==> config.mk <==
export PLATFORM = ihp-sg13g2
export DESIGN_NAME = fb_draw_scheduler_flat
export DESIGN_NICKNAME = d
export VERILOG_FILES = /design/src/rtl/fb_draw_scheduler_pkg.sv /design/src/rtl/fb_draw_scheduler_if.sv /design/src/rtl/fb_draw_scheduler_rr_arbiter.sv /design/src/rtl/fb_draw_scheduler.sv /design/src/flat_wrapper.sv
export SDC_FILE = /design/constraint.sdc
export NUM_CORES = 1
export LEC_CHECK = 0
export ABC_AREA = 1
export BUFFER_PORTS_ARGS = -buffer_cell sg13g2_buf_2
export CAP_MARGIN = 0
export CORE_UTILIZATION = 50
export CTS_CLUSTER_DIAMETER = 80
export CTS_CLUSTER_SIZE = 8
export DETAILED_ROUTE_END_ITERATION = 7
export PLACE_DENSITY_LB_ADDON = 0.25
export SYNTH_ARGS = -nofsm -noshare
export SYNTH_HDL_FRONTEND = slang
export SYNTH_SLANG_ARGS = --single-unit
==> constraint.sdc <==
create_clock -name Clk -period 2.1 [get_ports Clk]
set_input_delay 0.105 -clock Clk [delete_from_list [all_inputs] [get_ports Clk]]
set_output_delay 0.105 -clock Clk [all_outputs]
set_load 0.02 [all_outputs]
==> src/rtl/fb_draw_scheduler_pkg.sv <==
// Shared definitions for the frame buffer draw scheduler.
// Holds the screen geometry (640x480), the default pixel/address widths,
// the draw-window counter width and the scheduler state type.
package fb_draw_scheduler_pkg;

    localparam int H_PIX  = 640;
    localparam int V_PIX  = 480;
    localparam int ADDR_W = 19;    // enough for H_PIX*V_PIX pixel addresses
    localparam int PIX_W  = 5;     // 5-bit palette index
    localparam int CNT_W  = 16;    // draw-window cycle counter width

    typedef enum logic [1:0] {
        ST_IDLE = 2'd0,
        ST_DRAW = 2'd1,
        ST_SWAP = 2'd2
    } state_t;

endpackage

==> src/rtl/fb_draw_scheduler_if.sv <==
// Requester / frame buffer bus of the draw scheduler.
//   req, done        per-requester write request and end-of-frame flag
//   wr_addr, wr_data flattened per-requester address / pixel (requester i in slice i)
//   gnt              one-hot combinational grant back to the requesters
//   fb_we/addr/data  registered frame buffer write port
// master: requester side (drives req/done/wr_*); slave: the scheduler.
interface fb_draw_scheduler_if #(
    parameter int NUM_REQ = 4,
    parameter int ADDR_W  = fb_draw_scheduler_pkg::ADDR_W,
    parameter int PIX_W   = fb_draw_scheduler_pkg::PIX_W
);
    logic [NUM_REQ-1:0]        req;
    logic [NUM_REQ-1:0]        done;
    logic [NUM_REQ*ADDR_W-1:0] wr_addr;
    logic [NUM_REQ*PIX_W-1:0]  wr_data;
    logic [NUM_REQ-1:0]        gnt;
    logic                      fb_we;
    logic [ADDR_W-1:0]         fb_addr;
    logic [PIX_W-1:0]          fb_data;

    modport master (
        output req, done, wr_addr, wr_data,
        input  gnt, fb_we, fb_addr, fb_data
    );

    modport slave (
        input  req, done, wr_addr, wr_data,
        output gnt, fb_we, fb_addr, fb_data
    );
endinterface

==> src/rtl/fb_draw_scheduler_rr_arbiter.sv <==
// Round-robin arbiter for NUM_REQ requesters.
//   Clk, Reset  clock and asynchronous active-low reset
//   req         eligible requests (already masked by the caller)
//   gnt         one-hot combinational grant
//   gnt_idx     binary index of the granted requester
//   gnt_vld     a grant was issued this cycle
// The search starts one past the last granted index, so after reset
// (pointer = NUM_REQ-1) requester 0 has first priority.
module rr_arbiter #(
    parameter  int NUM_REQ = 4,
    localparam int PTR_W   = (NUM_REQ > 1) ? $clog2(NUM_REQ) : 1
) (
    input  logic               Clk,
    input  logic               Reset,
    input  logic [NUM_REQ-1:0] req,
    output logic [NUM_REQ-1:0] gnt,
    output logic [PTR_W-1:0]   gnt_idx,
    output logic               gnt_vld
);

    logic [PTR_W-1:0] rr_ptr;
    logic [PTR_W-1:0] cand;

    always_comb begin
        gnt     = '0;
        gnt_idx = '0;
        gnt_vld = 1'b0;
        cand    = '0;
        for (int k = 1; k <= NUM_REQ; k++) begin
            cand = PTR_W'((int'(rr_ptr) + k) % NUM_REQ);
            if (!gnt_vld && req[cand]) begin
                gnt[cand] = 1'b1;
                gnt_idx   = cand;
                gnt_vld   = 1'b1;
            end
        end
    end

    always_ff @(posedge Clk or negedge Reset) begin
        if (!Reset) begin
            rr_ptr <= PTR_W'(NUM_REQ - 1);
        end else if (gnt_vld) begin
            rr_ptr <= gnt_idx;
        end
    end

endmodule

==> src/rtl/fb_draw_scheduler.sv <==
// Frame buffer draw scheduler.
// Opens a draw window on each falling edge of VGA vertical sync, arbitrates
// sprite/layer write requesters round-robin onto a single registered frame
// buffer write port, and requests a front/back buffer swap when every
// requester is done, the window times out, or the next vsync arrives.
//   Clk          system clock
//   Reset        asynchronous active-low reset
//   VS           VGA vertical sync (active-low, asynchronous; synchronized here)
//   clr_overrun  clears the sticky overrun flag
//   bus          requester / frame buffer bus (slave side)
//   buf_swap     one-cycle buffer swap request
//   draw_active  high while a draw window is open
//   overrun      sticky: a window closed before all requesters were done
module fb_draw_scheduler #(
    parameter int NUM_REQ       = 4,
    parameter int ADDR_W        = fb_draw_scheduler_pkg::ADDR_W,
    parameter int PIX_W         = fb_draw_scheduler_pkg::PIX_W,
    parameter int WINDOW_CYCLES = 65536
) (
    input  logic                  Clk,
    input  logic                  Reset,
    input  logic                  VS,
    input  logic                  clr_overrun,
    fb_draw_scheduler_if.slave    bus,
    output logic                  buf_swap,
    output logic                  draw_active,
    output logic                  overrun
);

    import fb_draw_scheduler_pkg::*;

    localparam int                PTR_W    = (NUM_REQ > 1) ? $clog2(NUM_REQ) : 1;
    localparam logic [CNT_W-1:0]  WIN_LAST = CNT_W'(WINDOW_CYCLES - 1);

    state_t             state;
    logic               vs_q0;
    logic               vs_q1;
    logic [NUM_REQ-1:0] done_seen;
    logic [CNT_W-1:0]   win_cnt;

    logic [NUM_REQ-1:0] req_elig;
    logic [NUM_REQ-1:0] gnt;
    logic [PTR_W-1:0]   gnt_idx;
    logic               gnt_vld;
    logic [ADDR_W-1:0]  sel_addr;
    logic [PIX_W-1:0]   sel_data;

    logic [NUM_REQ-1:0] seen_next;
    logic               seen_all;
    logic               timeout;
    logic               vs_fall;

    logic               fb_vld_p1;
    logic [ADDR_W-1:0]  fb_addr_p1;
    logic [PIX_W-1:0]   fb_data_p1;

    // Synchronizer: vs_q0 is the newest sample, vs_q1 the one before.
    always_ff @(posedge Clk or negedge Reset) begin
        if (!Reset) begin
            vs_q0 <= 1'b1;
            vs_q1 <= 1'b1;
        end else begin
            vs_q0 <= VS;
            vs_q1 <= vs_q0;
        end
    end

    assign vs_fall   = vs_q1 & ~vs_q0;
    assign seen_next = done_seen | bus.done;
    assign seen_all  = &seen_next;
    assign timeout   = (win_cnt == WIN_LAST);

    // Requesters that have already reported done are locked out for the
    // rest of the window; a req arriving with its done still wins once.
    assign req_elig = (state == ST_DRAW) ? (bus.req & ~done_seen) : '0;

    rr_arbiter #(.NUM_REQ(NUM_REQ)) u_rr_arbiter (
        .Clk     (Clk),
        .Reset   (Reset),
        .req     (req_elig),
        .gnt     (gnt),
        .gnt_idx (gnt_idx),
        .gnt_vld (gnt_vld)
    );

    assign bus.gnt = gnt;

    // One-hot mux of the granted requester's address and pixel.
    always_comb begin
        sel_addr = '0;
        sel_data = '0;
        for (int i = 0; i < NUM_REQ; i++) begin
            if (gnt[i]) begin
                sel_addr = bus.wr_addr[i*ADDR_W +: ADDR_W];
                sel_data = bus.wr_data[i*PIX_W +: PIX_W];
            end
        end
    end

    // ---- grant -> p1: registered frame buffer write ----
    always_ff @(posedge Clk or negedge Reset) begin
        if (!Reset) begin
            fb_vld_p1  <= 1'b0;
            fb_addr_p1 <= '0;
            fb_data_p1 <= '0;
        end else begin
            fb_vld_p1 <= gnt_vld;
            if (gnt_vld) begin
                fb_addr_p1 <= sel_addr;
                fb_data_p1 <= sel_data;
            end
        end
    end

    assign bus.fb_we   = fb_vld_p1;
    assign bus.fb_addr = fb_addr_p1;
    assign bus.fb_data = fb_data_p1;

    // Window control. buf_swap and draw_active are registered alongside
    // the state so they line up exactly with SWAP and DRAW.
    always_ff @(posedge Clk or negedge Reset) begin
        if (!Reset) begin
            state       <= ST_IDLE;
            done_seen   <= '0;
            win_cnt     <= '0;
            buf_swap    <= 1'b0;
            draw_active <= 1'b0;
            overrun     <= 1'b0;
        end else begin
            buf_swap <= 1'b0;
            case (state)
                ST_IDLE: begin
                    if (vs_fall) begin
                        state       <= ST_DRAW;
                        done_seen   <= '0;
                        win_cnt     <= '0;
                        draw_active <= 1'b1;
                    end
                end
                ST_DRAW: begin
                    done_seen <= seen_next;
                    if (win_cnt != '1) begin
                        win_cnt <= win_cnt + CNT_W'(1);
                    end
                    if (seen_all || timeout || vs_fall) begin
                        state       <= ST_SWAP;
                        buf_swap    <= 1'b1;
                        draw_active <= 1'b0;
                    end
                end
                ST_SWAP: begin
                    // A vsync edge seen here is deliberately ignored.
                    state <= ST_IDLE;
                end
                default: begin
                    state       <= ST_IDLE;
                    draw_active <= 1'b0;
                end
            endcase

            // Setting wins over a same-cycle clear.
            if ((state == ST_DRAW) && (timeout || vs_fall) && !seen_all) begin
                overrun <= 1'b1;
            end else if (clr_overrun) begin
                overrun <= 1'b0;
            end
        end
    end

endmodule

==> src/flat_wrapper.sv <==
// flat-port wrapper written by rule: the top's interface ports become plain ports
module fb_draw_scheduler_flat import fb_draw_scheduler_pkg::*;
#(
    parameter int NUM_REQ       = 4,
    parameter int ADDR_W        = fb_draw_scheduler_pkg::ADDR_W,
    parameter int PIX_W         = fb_draw_scheduler_pkg::PIX_W,
    parameter int WINDOW_CYCLES = 65536
)
  (Clk, Reset, VS, clr_overrun, buf_swap, draw_active, overrun, bus_req, bus_done, bus_wr_addr, bus_wr_data, bus_gnt, bus_fb_we, bus_fb_addr, bus_fb_data);
  fb_draw_scheduler_if #(.NUM_REQ(NUM_REQ), .ADDR_W(ADDR_W), .PIX_W(PIX_W)) bus_i ();
  input  logic Clk;
  input  logic Reset;
  input  logic VS;
  input  logic clr_overrun;
  output logic buf_swap;
  output logic draw_active;
  output logic overrun;
  input wire logic [$bits(bus_i.req)-1:0] bus_req;
  input wire logic [$bits(bus_i.done)-1:0] bus_done;
  input wire logic [$bits(bus_i.wr_addr)-1:0] bus_wr_addr;
  input wire logic [$bits(bus_i.wr_data)-1:0] bus_wr_data;
  output wire logic [$bits(bus_i.gnt)-1:0] bus_gnt;
  output wire logic [$bits(bus_i.fb_we)-1:0] bus_fb_we;
  output wire logic [$bits(bus_i.fb_addr)-1:0] bus_fb_addr;
  output wire logic [$bits(bus_i.fb_data)-1:0] bus_fb_data;
  assign bus_i.req = bus_req;
  assign bus_i.done = bus_done;
  assign bus_i.wr_addr = bus_wr_addr;
  assign bus_i.wr_data = bus_wr_data;
  assign bus_gnt = bus_i.gnt;
  assign bus_fb_we = bus_i.fb_we;
  assign bus_fb_addr = bus_i.fb_addr;
  assign bus_fb_data = bus_i.fb_data;
  fb_draw_scheduler #(.NUM_REQ(NUM_REQ), .ADDR_W(ADDR_W), .PIX_W(PIX_W), .WINDOW_CYCLES(WINDOW_CYCLES)) u_core (.Clk(Clk), .Reset(Reset), .VS(VS), .clr_overrun(clr_overrun), .bus(bus_i), .buf_swap(buf_swap), .draw_active(draw_active), .overrun(overrun));
endmodule
Yosys cells after proc, flatten, opt, wreduce, memory -nomap -nowiden
Cells that the tools add are included.
W data, S select, Z words.
{"block": "op_classes", "n_addsub": 5, "magnitude_cmp": 8, "n_eq_ne": 7, "muxes": 52, "n_bitwise": 9, "reduce_logical": 24}
{"operator": "$mux W19", "n": 4}
{"operator": "$mux W16", "n": 2}
{"operator": "$pmux W16 S2", "n": 1}
{"operator": "$mux W4", "n": 6}
{"operator": "$mux W5", "n": 4}
{"operator": "$mux W1", "n": 18}
{"operator": "$add A16 B1 Y16 const B", "n": 1}
{"operator": "$eq A16 B16 Y1 const B", "n": 1}
{"operator": "$ne A16 B16 Y1 const B", "n": 1}
{"operator": "$or A4 B4 Y4", "n": 4}
{"operator": "$lt A2 B3 Y1 const B", "n": 4}
{"operator": "$mux W2", "n": 6}
{"operator": "$logic_and A1 B1 Y1", "n": 9}
{"operator": "$bmux W1 S2", "n": 4}
{"operator": "$demux W1 S2", "n": 4}
{"operator": "$ge A2 B1 Y1 const B", "n": 4}
{"operator": "$pmux W4 S2", "n": 1}
{"operator": "$reduce_and A3 Y1", "n": 2}
{"operator": "$add A2 B1 Y2 const B", "n": 2}
{"operator": "$add A2 B2 Y2 const B", "n": 2}
{"operator": "$and A4 B4 Y4", "n": 1}
{"operator": "$logic_not A1 Y1", "n": 4}
{"operator": "$ne A2 B2 Y1 const B", "n": 2}
{"operator": "$not A4 Y4", "n": 1}
{"operator": "other kinds (12)", "n": 17}
{"block": "totals", "ff_bits": 54, "in_bits": 108, "out_inout_bits": 32, "elab_cells": 117}

Logic depth before layout (Yosys ltp)
Gate-level depths: netlist (run 1).
{"block": "logic_depth", "depth_word": 19, "mapped_depth": 17, "ltp_nobuf": 15}

By module
Synthesis (run 1) repeated with hierarchy kept, for this count alone.
{"block": "hier_totals", "cells_unflattened": 472, "area_unflattened_um2": 6096.3}
{"mod": "fb_draw_scheduler", "n_inst": 1, "cells_each": 382, "area_each_um2": 5281.7, "seq_area_each_um2": 2547.4}
{"mod": "rr_arbiter", "n_inst": 1, "cells_each": 90, "area_each_um2": 814.6, "seq_area_each_um2": 98.0}

Worst setup path before layout (run 1)
No wires, ideal clock.
{"block": "synth_timing", "kind": "register to register", "start": "register u_core.state[0]", "end": "register u_core.fb_addr_p1[15], in the netlist u_core.bus.fb_addr[15]", "setup_time_ns": 0.120, "arrival_ns": 1.390, "required_time_ns": 1.980, "slack_ns": 0.590, "path_stages_with_launch": 18, "path_buffers": 2, "period_less_slack_ns": 1.510, "cell_sequence": "dfrbpq_1 inv_2 nor2_2 nand3_1 nand2_1 o21ai_1 nand2b_1 nand2_2 nand2b_1 nand2_1 nand2_1 nand3_1 buf_2 buf_2 nand2_1 nand2_1 nor2_1 nand2_1"}
{"block": "synth_between", "elab_chain_cells": 18, "elab_cells_between_ends": 31, "classes_between": "eq/ne (1); mux (21); bitwise (3); reduce/logical (6)"}
{"element": "from (decl)", "line": "fb_draw_scheduler.sv:35", "source": "state_t state;"}
{"element": "from (signal assigned)", "line": "fb_draw_scheduler.sv:123", "source": "state <= ST_IDLE;"}
{"element": "from (signal assigned)", "line": "fb_draw_scheduler.sv:134", "source": "state <= ST_DRAW;"}
{"element": "from (signal assigned)", "line": "fb_draw_scheduler.sv:146", "source": "state <= ST_SWAP;"}
{"element": "$eq A2 B1 Y1 *", "line": "fb_draw_scheduler.sv:75", "source": "assign req_elig = (state == ST_DRAW) ? (bus.req & ~done_seen) : '0;"}
{"element": "$mux W4 *", "line": "fb_draw_scheduler.sv:75"}
{"element": "$bmux W1 S2", "line": "fb_draw_scheduler_rr_arbiter.sv:31", "source": "if (!gnt_vld && req[cand]) begin"}
{"element": "$mux W1 (not written as such)", "line": "fb_draw_scheduler_rr_arbiter.sv:31"}
{"element": "$mux W1", "line": "fb_draw_scheduler_rr_arbiter.sv:31"}
{"element": "$logic_not A1 Y1", "line": "fb_draw_scheduler_rr_arbiter.sv:31"}
{"element": "$logic_and A1 B1 Y1", "line": "fb_draw_scheduler_rr_arbiter.sv:31"}
{"element": "$mux W1", "line": "fb_draw_scheduler_rr_arbiter.sv:31"}
{"element": "$logic_not A1 Y1", "line": "fb_draw_scheduler_rr_arbiter.sv:31"}
{"element": "$logic_and A1 B1 Y1", "line": "fb_draw_scheduler_rr_arbiter.sv:31"}
{"element": "$mux W1", "line": "fb_draw_scheduler_rr_arbiter.sv:31"}
{"element": "$logic_not A1 Y1", "line": "fb_draw_scheduler_rr_arbiter.sv:31"}
{"element": "$logic_and A1 B1 Y1", "line": "fb_draw_scheduler_rr_arbiter.sv:31"}
{"element": "$mux W4 *", "line": "fb_draw_scheduler_rr_arbiter.sv:31"}
{"element": "net bus_gnt[0]", "line": "flat_wrapper.sv:22", "source": "output wire logic [$bits(bus_i.gnt)-1:0] bus_gnt;"}
{"element": "$mux W19 * (4 in series)", "line": "fb_draw_scheduler.sv:93", "source": "if (gnt[i]) begin"}
{"element": "to (signal assigned)", "line": "fb_draw_scheduler.sv:109", "source": "fb_addr_p1 <= sel_addr;"}
{"element": "to (decl)", "line": "fb_draw_scheduler.sv:54", "source": "logic [ADDR_W-1:0] fb_addr_p1;"}
Mark *: on every way through the listed nets, which the timed path passes. The rest lies on a longest branch. The select of a mux whose other input is x is not followed.
A chain may end at the register's enable or synchronous reset.

Worst setup path after layout (run 1)
{"block": "layout_timing", "start": "register u_core.state[1]", "end": "output bus_gnt[3]"}
{"block": "layout_between", "elab_chain_cells": 14, "elab_cells_between_ends": 26, "classes_between": "eq/ne (1); mux (16); bitwise (3); reduce/logical (6)"}
{"element": "$eq A2 B1 Y1 *", "line": "fb_draw_scheduler.sv:75"}
{"element": "$mux W4 *", "line": "fb_draw_scheduler.sv:75"}
{"element": "$bmux W1 S2", "line": "fb_draw_scheduler_rr_arbiter.sv:31"}
{"element": "$mux W1 (not written as such)", "line": "fb_draw_scheduler_rr_arbiter.sv:31"}
{"element": "$mux W1", "line": "fb_draw_scheduler_rr_arbiter.sv:31"}
{"element": "$logic_not A1 Y1", "line": "fb_draw_scheduler_rr_arbiter.sv:31"}
{"element": "$logic_and A1 B1 Y1", "line": "fb_draw_scheduler_rr_arbiter.sv:31"}
{"element": "$mux W1", "line": "fb_draw_scheduler_rr_arbiter.sv:31"}
{"element": "$logic_not A1 Y1", "line": "fb_draw_scheduler_rr_arbiter.sv:31"}
{"element": "$logic_and A1 B1 Y1", "line": "fb_draw_scheduler_rr_arbiter.sv:31"}
{"element": "$mux W1", "line": "fb_draw_scheduler_rr_arbiter.sv:31"}
{"element": "$logic_not A1 Y1", "line": "fb_draw_scheduler_rr_arbiter.sv:31"}
{"element": "$logic_and A1 B1 Y1", "line": "fb_draw_scheduler_rr_arbiter.sv:31"}
{"element": "$mux W4 *", "line": "fb_draw_scheduler_rr_arbiter.sv:31"}
{"element": "to (decl)", "line": "flat_wrapper.sv:22"}
Every way passes the cells marked *; elsewhere a longest branch is shown, timed or not. The select of a mux whose other input is x is not followed.

==> results of run 1 <==
==> cells in the mapped netlist <==
cell / n
nor4_1: 1
mux2_1: 1
buf_2: 13
a22oi_1: 2
nand4_1: 2
nor2b_1: 2
and2_1: 3
nand2_1: 245
buf_8: 1
dfrbpq_1: 54
nor2_1: 40
a21oi_1: 13
nor3_2: 3
buf_1: 4
nand2b_1: 2
nand3_1: 21
inv_2: 3
nor3_1: 2
o21ai_1: 19
nand2_2: 4
xnor2_1: 1
nor2_2: 1
nand3b_1: 5
a21o_1: 1
inv_1: 35
==> final cells by class <==
class,count,area share [%]
Sequential cell,54,34.9
Inverter,38,2.80
Timing Repair Buffer,186,21.8
Clock buffer,9,1.72
Multi-Input combinational cell,368,38.5
Clock inverter,2,0.144
==> placed cells by master, fill, tap and decap left out <==
cell type	Yosys	routed
nand2_1	245	244
buf_2	13	146
dfrbpq_1	54	54
nor2_1	40	40
inv_1	35	37
buf_1	4	35
nand3_1	21	21
o21ai_1	19	19
a21oi_1	13	13
buf_4	0	12
nand3b_1	5	5
nand2_2	4	5
nor3_2	3	5
inv_2	3	3
and2_1	3	3
nand2b_1	2	2
nand4_1	2	2
a22oi_1	2	2
dlygate4sd3_1	0	2
nor2_2	1	1
nor2b_2	0	1
a21o_1	1	1
nor2b_1	2	1
nor4_1	1	1
xnor2_1	1	1
mux2_1	1	1
==> metal layers <==
| layer | global-route usage [%] | part of all wire [%] | vias to the layer above |
|---|---|---|---|
| Metal1 | - | - | 1876 |
| Metal2 | 19.8 | 49 | 1550 |
| Metal3 | 16.3 | 50 | 45 |
| Metal4 | 0.0226 | 1.7 | 0 |
| Metal5 | 0 | 0 | - |
==> power by group through the flow <==
stage	Sequential, mW	Combinational [mW]	Clock [mW]
3_3_place_gp	2.15	2.53	0
6_report	2.14	2.67	0.375
2_1_floorplan	2.27	1.64	0
4_1_cts	2.14	2.62	0.389
3_5_place_dp	2.15	2.60	0
5_1_grt	2.17	3.00	0.418
==> state kept, by name, indices dropped and copies added, names as in the netlist <==
| name | count |
|---|---|
| u_core.u_rr_arbiter.rr_ptr | 2 |
| u_core.win_cnt | 16 |
| u_core.state | 2 |
| u_core.buf_swap | 1 |
| u_core.overrun | 1 |
| u_core.done_seen | 4 |
| u_core.vs_q0 | 1 |
| u_core.bus.fb_data | 5 |
| u_core.bus.fb_we | 1 |
| u_core.bus.fb_addr | 19 |
| u_core.vs_q1 | 1 |
| u_core.draw_active | 1 |
==> worst reg2reg max path, stage by stage, from the launching register on <==
cell and delay [ps]:
dfrbpq_1 200, nand2_2 90, nor3_2 100, nand4_1 120, buf_2 120, nor3_2 90
nand4_1 230, nor3_2 150, nand3_1 190, nand2_2 70, nand2_2 90, buf_1 140
o21ai_1 110
==> through the flow <==
step,power [mW],utilization (%),cells
after detailed placement,4.75,63.6,635
after global placement,4.68,63.6,635
after global routing,5.58,66.0,657
after floorplan,3.90,-,478
final,5.18,66.0,657
after CTS,5.15,65.2,649
==> kinds of logic after synthesis <==
| logic type | Yosys count |
|---|---|
| AO/OA/AOI/OAI | 35 |
| buffers and inverters | 56 |
| multiplexers | 1 |
| AND/OR/NAND/NOR | 331 |
| flip-flops | 54 |
| XOR/XNOR | 1 |
==> timing repair <==
action / in CTS / in global routing
pin swaps: 0 / 4
setup buffers: 2 / 7
hold buffers: 1 / 1
endpoints found under the setup margin: 2 / 30
endpoints found under the hold margin: 1 / 1
resized for setup: 1 / 5
==> path summary, 6_finish.rpt <==
kind | start | endpoint | slack [ps] | cells past startpoint
worst max-delay path | u_core.state[1]$_DFFE_PN0P_ | bus_gnt[3] | 220 | 12
worst min-delay path | bus_done[1] | u_core.done_seen[1]$_DFFE_PN0P_ | 80 | 3
worst max register to register | u_core.win_cnt[0]$_DFFE_PN0P_ | u_core.win_cnt[6]$_DFFE_PN0P_ | 270 | 12
worst min register to register | u_core.vs_q0$_DFF_PN1_ | u_core.vs_q1$_DFF_PN1_ | 210 | 0
max in group asynchronous | Reset | u_core.bus.fb_addr[14]$_DFFE_PN0P_ | 1430 | 3
min in group asynchronous | Reset | u_core.win_cnt[10]$_DFFE_PN0P_ | 110 | 1
==> metrics.md, run 1 <==
| Metric | Value |
|---|---|
| Power Dens Cells | 684 nW/um2 |
| Least-Margin Pin Slew | 234 ps |
| Setup WS post-layout | 217 ps |
| Mux share of post-synthesis cell area | 0.306% |
| Clock H-tree levels | 3 |
| Pre-Repair DR Iteration Count | 4 |
| PortBufs | 139 |
| GPL Wtd Cong | 0.618 |
| Initial antenna violation count | 0 |
| Core ar. | 11500 um2 |
| Compound-Gate Fraction of Synth Area | 5.48% |
| Crit-path slowest cell | dfrbpq_1 |
| Reg clk slew, reported paths | 50 ps |
| Max_slew headroom | 90.7% |
| Syn_nets | 586 |
| Max_cap viols | 0 |
| Clock buffer depth | 2 |
| Crit path max-delay family | simple AND/OR/NAND/NOR gates |
| Final min period | 1880 ps |
| Final Max Slew Viols | 0 |
| Area of the multi-input gates | 2920 um2 |
| Final worst-path cycle share | 89.7% |
| Via Count | 3471 |
| Worst vdd rail ir drop | 11.1 mV |
| Fill cells | 612 |
| Pre-CTS setup slack | 104 ps |
| Final setup TNS | 0 ps |
| Outcome | complete, no violations |
| Metal4 wire len | 230 um |
| Hpwl dp | 11500 um |
| # diodes | 0 |
| WL per Instance | 20.9 um |
| Metal2 WL | 6710 um |
| Switching portion of total power | 38.5% |
| Sequential share of power | 41.3% |
| Final ANT Viol Nets | 0 |
| Number of remaining DRC errors | 0 |
| Synthesized area per cell | 12.4 um2 |
| Yosys Warn Count | 1 |
| WP data required | 2000 ps |
| Synthesized-area fraction occupied by and/or/nand/nor cells | 42.9% |
| Crit start category | flop |
| Post-Syn Area | 5930 um2 |
| Number of distinct library cells after synthesis | 25 |
| Crit path largest cell delay | 210 ps |
| LEAKAGE | 283 nW |
| Via density | 5.28 |
| Clock network power share | 7.2% |
| Net Sw Power | 1.99 mW |
| CTS Sinks | 54 |
| Rows | 28 |
| Post-synthesis instance total | 478 |
| XOR/XNOR share of the synthesized area | 0.245% |
| Comb power frac | 51.5% |
| Register area | 2650 um2 |
| Finished Cell Area | 7570 um2 |
| Post-synthesis register bit count | 54 |
| Crit. End Element | primary output |
| Internal power | 3.19 mW |
| Setup CP Type | reg2out |
| Worst hold slack | 79.2 ps |
| Total congestion overflow | 0 |
| Initial Util | 51.6% |
| Critical Path AT | 1780 ps |
| DR iter-0 viols | 256 |
| Worst hold path class | in2reg |
| Clock skew | 9.22 ps |
| CP dominant cell by count | buf_2 |
| Seq/Total Area, Yosys | 44.6% |
| GRT Overall Usage | 8.96% |
| Area grow syn2layout | 27.8% |
| CTS tree | built |
| Routed Metal3 length | 6820 um |
| Vias in the first global route | 3603 |
| Final nets | 765 |
| RSZ-0062 raised after global routing | false |
| Final hold vios | 0 |
| First-pass GRT wire length | 21000 um |
| Tapcell count | 0 |
| Finish-stage setup viols | 0 |
| Die area | 20700 um2 |
| Synth top area cells | dfrbpq_1, nand2_1, nor2_1 |
| CTS Root Cell | buf_4 |
| Share of layout cells above drive strength 1 | 26.3% |
| F_max | 531 MHz |
| Die Height | 144 um |
| Main combinational cell family by area after synthesis | simple AND/OR/NAND/NOR gates |
| CTS Buf Count | 9 |
| Cells along the critical path | inv_2 -> nand2_2 -> nor3_2 -> o21ai_1 -> nor2_1 -> a21oi_1 -> nor2b_2 -> nand3b_1 -> nand3_1 -> buf_2 -> buf_2 -> buf_2 |
| Clk Latency, worst-skew pair | 230 ps |
| Chip width | 144 um |
| Max-fanout violation count | 0 |
| Largest net degree at the start of global routing | 9 |
| Top cell type's share of synthesized area | 44.6% |
| Area post-placement | 7300 um2 |
| Crit path buf inv count | 4 |
| Total wire length | 13800 um |
| CP max FO | 8 |
| I/O pin count | 140 |
| Yosys top cell by area | dfrbpq_1 |
(Power assumes the default switching activity.)
==> run 2, diff against run 1 <==
--- a/config.mk
+++ b/config.mk
@@ -5,13 +5,13 @@
 export SDC_FILE = /design/constraint.sdc
 export NUM_CORES = 1
 export LEC_CHECK = 0
-export ABC_AREA = 1
 export BUFFER_PORTS_ARGS = -buffer_cell sg13g2_buf_2
 export CAP_MARGIN = 0
 export CORE_UTILIZATION = 50
 export CTS_CLUSTER_DIAMETER = 80
 export CTS_CLUSTER_SIZE = 8
 export DETAILED_ROUTE_END_ITERATION = 7
+export MAX_ROUTING_LAYER = Metal4
 export PLACE_DENSITY_LB_ADDON = 0.25
 export SYNTH_ARGS = -nofsm -noshare
 export SYNTH_HDL_FRONTEND = slang
==> run 2 against run 1 <==
Net effect: first-iteration DRC count up 35%; sequential power fell by 4%; count of clock-buffer cells in the layout did not move; combinational power fell by 44%; non-clock buffer count grew 6; design area down 2.4%; sequential cell count is the same; total power fell by 24%.
==> metrics.md, run 2 <==
| Metric | Value |
|---|---|
| CTS Root Cell | buf_4 |
| Yosys top cell by area | dfrbpq_1 |
| Reg clk slew, reported paths | 50 ps |
| Vias in the first global route | 3627 |
| Finished Layout Cells | 559 |
| Final hold vios | 0 |
| Main synth FF type | dfrbpq_1 |
| Commonest cells in the netlist | dfrbpq_1, a21oi_1, inv_1 |
| Number of distinct library cells after synthesis | 29 |
| Largest net degree at the start of global routing | 9 |
| Rows | 28 |
| Post-Syn Area | 5960 um2 |
| Syn_nets | 498 |
| Max_slew headroom | 79.5% |
| RSZ-0062 raised after global routing | false |
| XOR/XNOR share of the synthesized area | 2.19% |
| Worst hold path class | in2reg |
| CTS tree | built |
| Hold path endpoint | u_core.bus.fb_addr[14]$_DFFE_PN0P_ |
| Core ar. | 11500 um2 |
| Final worst-path cycle share | 85.1% |
| Synth top area cells | dfrbpq_1, a221oi_1, a21oi_1 |
| Max_cap viols | 0 |
| Metal4 wire len | 647 um |
| Worst hold slack | 67.5 ps |
| Metal2 WL | 7520 um |
| Flop2flop setup slack | 350 ps |
| Compound-Gate Fraction of Synth Area | 22.7% |
| CTS Buf Count | 9 |
| Finish-stage setup viols | 0 |
| Pre-Repair DR Iteration Count | 5 |
| Setup CP Type | reg2out |
| Die Height | 144 um |
| Hold path cells | 3 |
| PortBufs | 139 |
| Clock buffer depth | 2 |
| Max-fanout violation count | 0 |
| Chip width | 144 um |
| DR iter-0 viols | 346 |
| Crit start category | flop |
| Main combinational cell family by area after synthesis | compound AO/OA/AOI/OAI gates |
| Clk Latency, worst-skew pair | 230 ps |
| Post-synthesis register bit count | 54 |
| Worst hold start | bus_wr_addr[71] |
| Number of remaining DRC errors | 0 |
| Final setup TNS | 0 ps |
| Clock skew | 3.51 ps |
| Resize count post-CTS | 0 |
| LEAKAGE | 293 nW |
| Top cell type's share of synthesized area | 44.4% |
| Most common cell in the netlist | dfrbpq_1 |
| Tapcell count | 0 |
| Outcome | complete, no violations |
| Hpwl dp | 12700 um |
| I/O pin count | 140 |
| Via density | 6.46 |
| Reg2reg start | u_core.state[1]$_DFFE_PN0P_ |
| Share of layout cells above drive strength 1 | 28.1% |
| Commonest non-fill, non-tap cell in the layout | buf_2 |
| CP max FO | 8 |
| Crit path largest cell delay | 340 ps |
| Initial antenna violation count | 0 |
| Worst vdd rail ir drop | 8.45 mV |
| Final total power | 3.93 mW |
| DR top layer | Metal4 |
| GPL Wtd Cong | 0.727 |
| Via Count | 3612 |
| Total wire length | 15500 um |
| Finished Cell Area | 7390 um2 |
| Clock H-tree levels | 3 |
| Total congestion overflow | 0 |
| Yosys Warn Count | 1 |
| # diodes | 0 |
| Post-synthesis instance total | 390 |
| Least-Margin Pin Slew | 513 ps |
| Placed insts | 547 |
| Synthesized-area fraction occupied by and/or/nand/nor cells | 21.1% |
| Reg2reg end | u_core.bus.fb_addr[10]$_DFFE_PN0P_ |
| CTS Sinks | 54 |
| Cells along the critical path | nor2b_2 -> buf_1 -> nand2_1 -> a221oi_1 -> buf_1 -> buf_2 |
| Final ANT Viol Nets | 0 |
| Crit. End Element | primary output |
| First-pass GRT wire length | 24300 um |
| Synthesized area per cell | 15.3 um2 |
| Final nets | 667 |
| Crit-path slowest cell | a221oi_1 |
| Initial Util | 51.9% |
| Area post-placement | 7240 um2 |
| Max reg flops | 19 |
| GRT Overall Usage | 14.0% |
| Seq/Total Area, Yosys | 44.4% |
| Cells on worst reg2reg path | 7 |
| F_max | 560 MHz |
| Final Max Slew Viols | 0 |
| Final min period | 1790 ps |
| Area grow syn2layout | 24.0% |
| WP data required | 2000 ps |
| Die area | 20800 um2 |
| WL per Instance | 27.7 um |
| Power Dens Cells | 532 nW/um2 |
| Routed Metal3 length | 7320 um |
| Critical Path AT | 1680 ps |
| Commonest cells after routing, fill and taps aside | buf_2, dfrbpq_1, buf_1 |
| CP dominant cell by count | buf_1 |
| Mux share of post-synthesis cell area | 0% |
-- run 2: cell count changes after synthesis, sizes merged, moves of 24 or more --
cell	change
nor2	-27
nor4	+24
a221oi	+29
a22oi	+24
nand2	-236
a21oi	+24
-- run 2: power breakdown --
group	internal (mW)	switching [mW]
combinational	0.558	0.930
sequential	1.90	0.156
clock	0.161	0.224
-- run 2: worst max-delay path by stage --
stage / start / to / slack, ps / cells past startpoint
CTS: u_core.state[1]$_DFFE_PN0P_ / bus_gnt[3] / 300 / 6
global placement: u_core.state[1]$_DFFE_PN0P_ / u_core.bus.fb_addr[9]$_DFFE_PN0P_ / 470 / 7
global route: u_core.state[0]$_DFFE_PN0P_ / bus_gnt[3] / 140 / 6
finish: u_core.state[0]$_DFFE_PN0P_ / bus_gnt[3] / 310 / 6
detailed placement: u_core.state[1]$_DFFE_PN0P_ / u_core.bus.fb_addr[1]$_DFFE_PN0P_ / 400 / 7
floorplan: u_core.state[1]$_DFFE_PN0P_ / u_core.bus.fb_addr[11]$_DFFE_PN0P_ / 910 / 7
-- run 2: routing by layer --
layer,up-vias,track usage (%)
Metal1,1819,-
Metal2,1659,24.7
Metal3,134,16.3
Metal4,0,0.0657
Metal5,-,-
-- run 2: cell families after synthesis --
family,count (synthesis)
compound gates,126
simple gates,130
xor+xnor,9
buf+inv,71
flops,54
-- run 2: metrics by stage --
stage          setup WS (ps)  utilization, %
2_1_floorplan            912               -
3_3_place_gp             475            63.0
3_5_place_dp             402            63.0
4_1_cts                  303            64.4
5_1_grt                  141            64.4
6_report                 313            64.4
-- run 2: final cells by class --
cell class / count / area (um2)
Timing Repair Buffer: 192 / 1660
Inverter: 37 / 201
Clock buffer: 9 / 131
Clock inverter: 2 / 10.9
Sequential cell: 54 / 2650
Multi-Input combinational cell: 265 / 2750
Fill cell: 615 / 4090
-- run 2: timing repair --
item / 4_1_cts / 5_1_grt
endpoints found under the setup margin: 0 / 0
hold buffers: 1 / 0
endpoints found under the hold margin: 1 / 0
setup buffers: 0 / 0
-- run 2: worst max-delay path: cells and delay by family (launching register included) --
family          cells  cell delay (ps)
buf+inv             3              530
compound gates      1              340
simple gates        2              310
flops               1              270
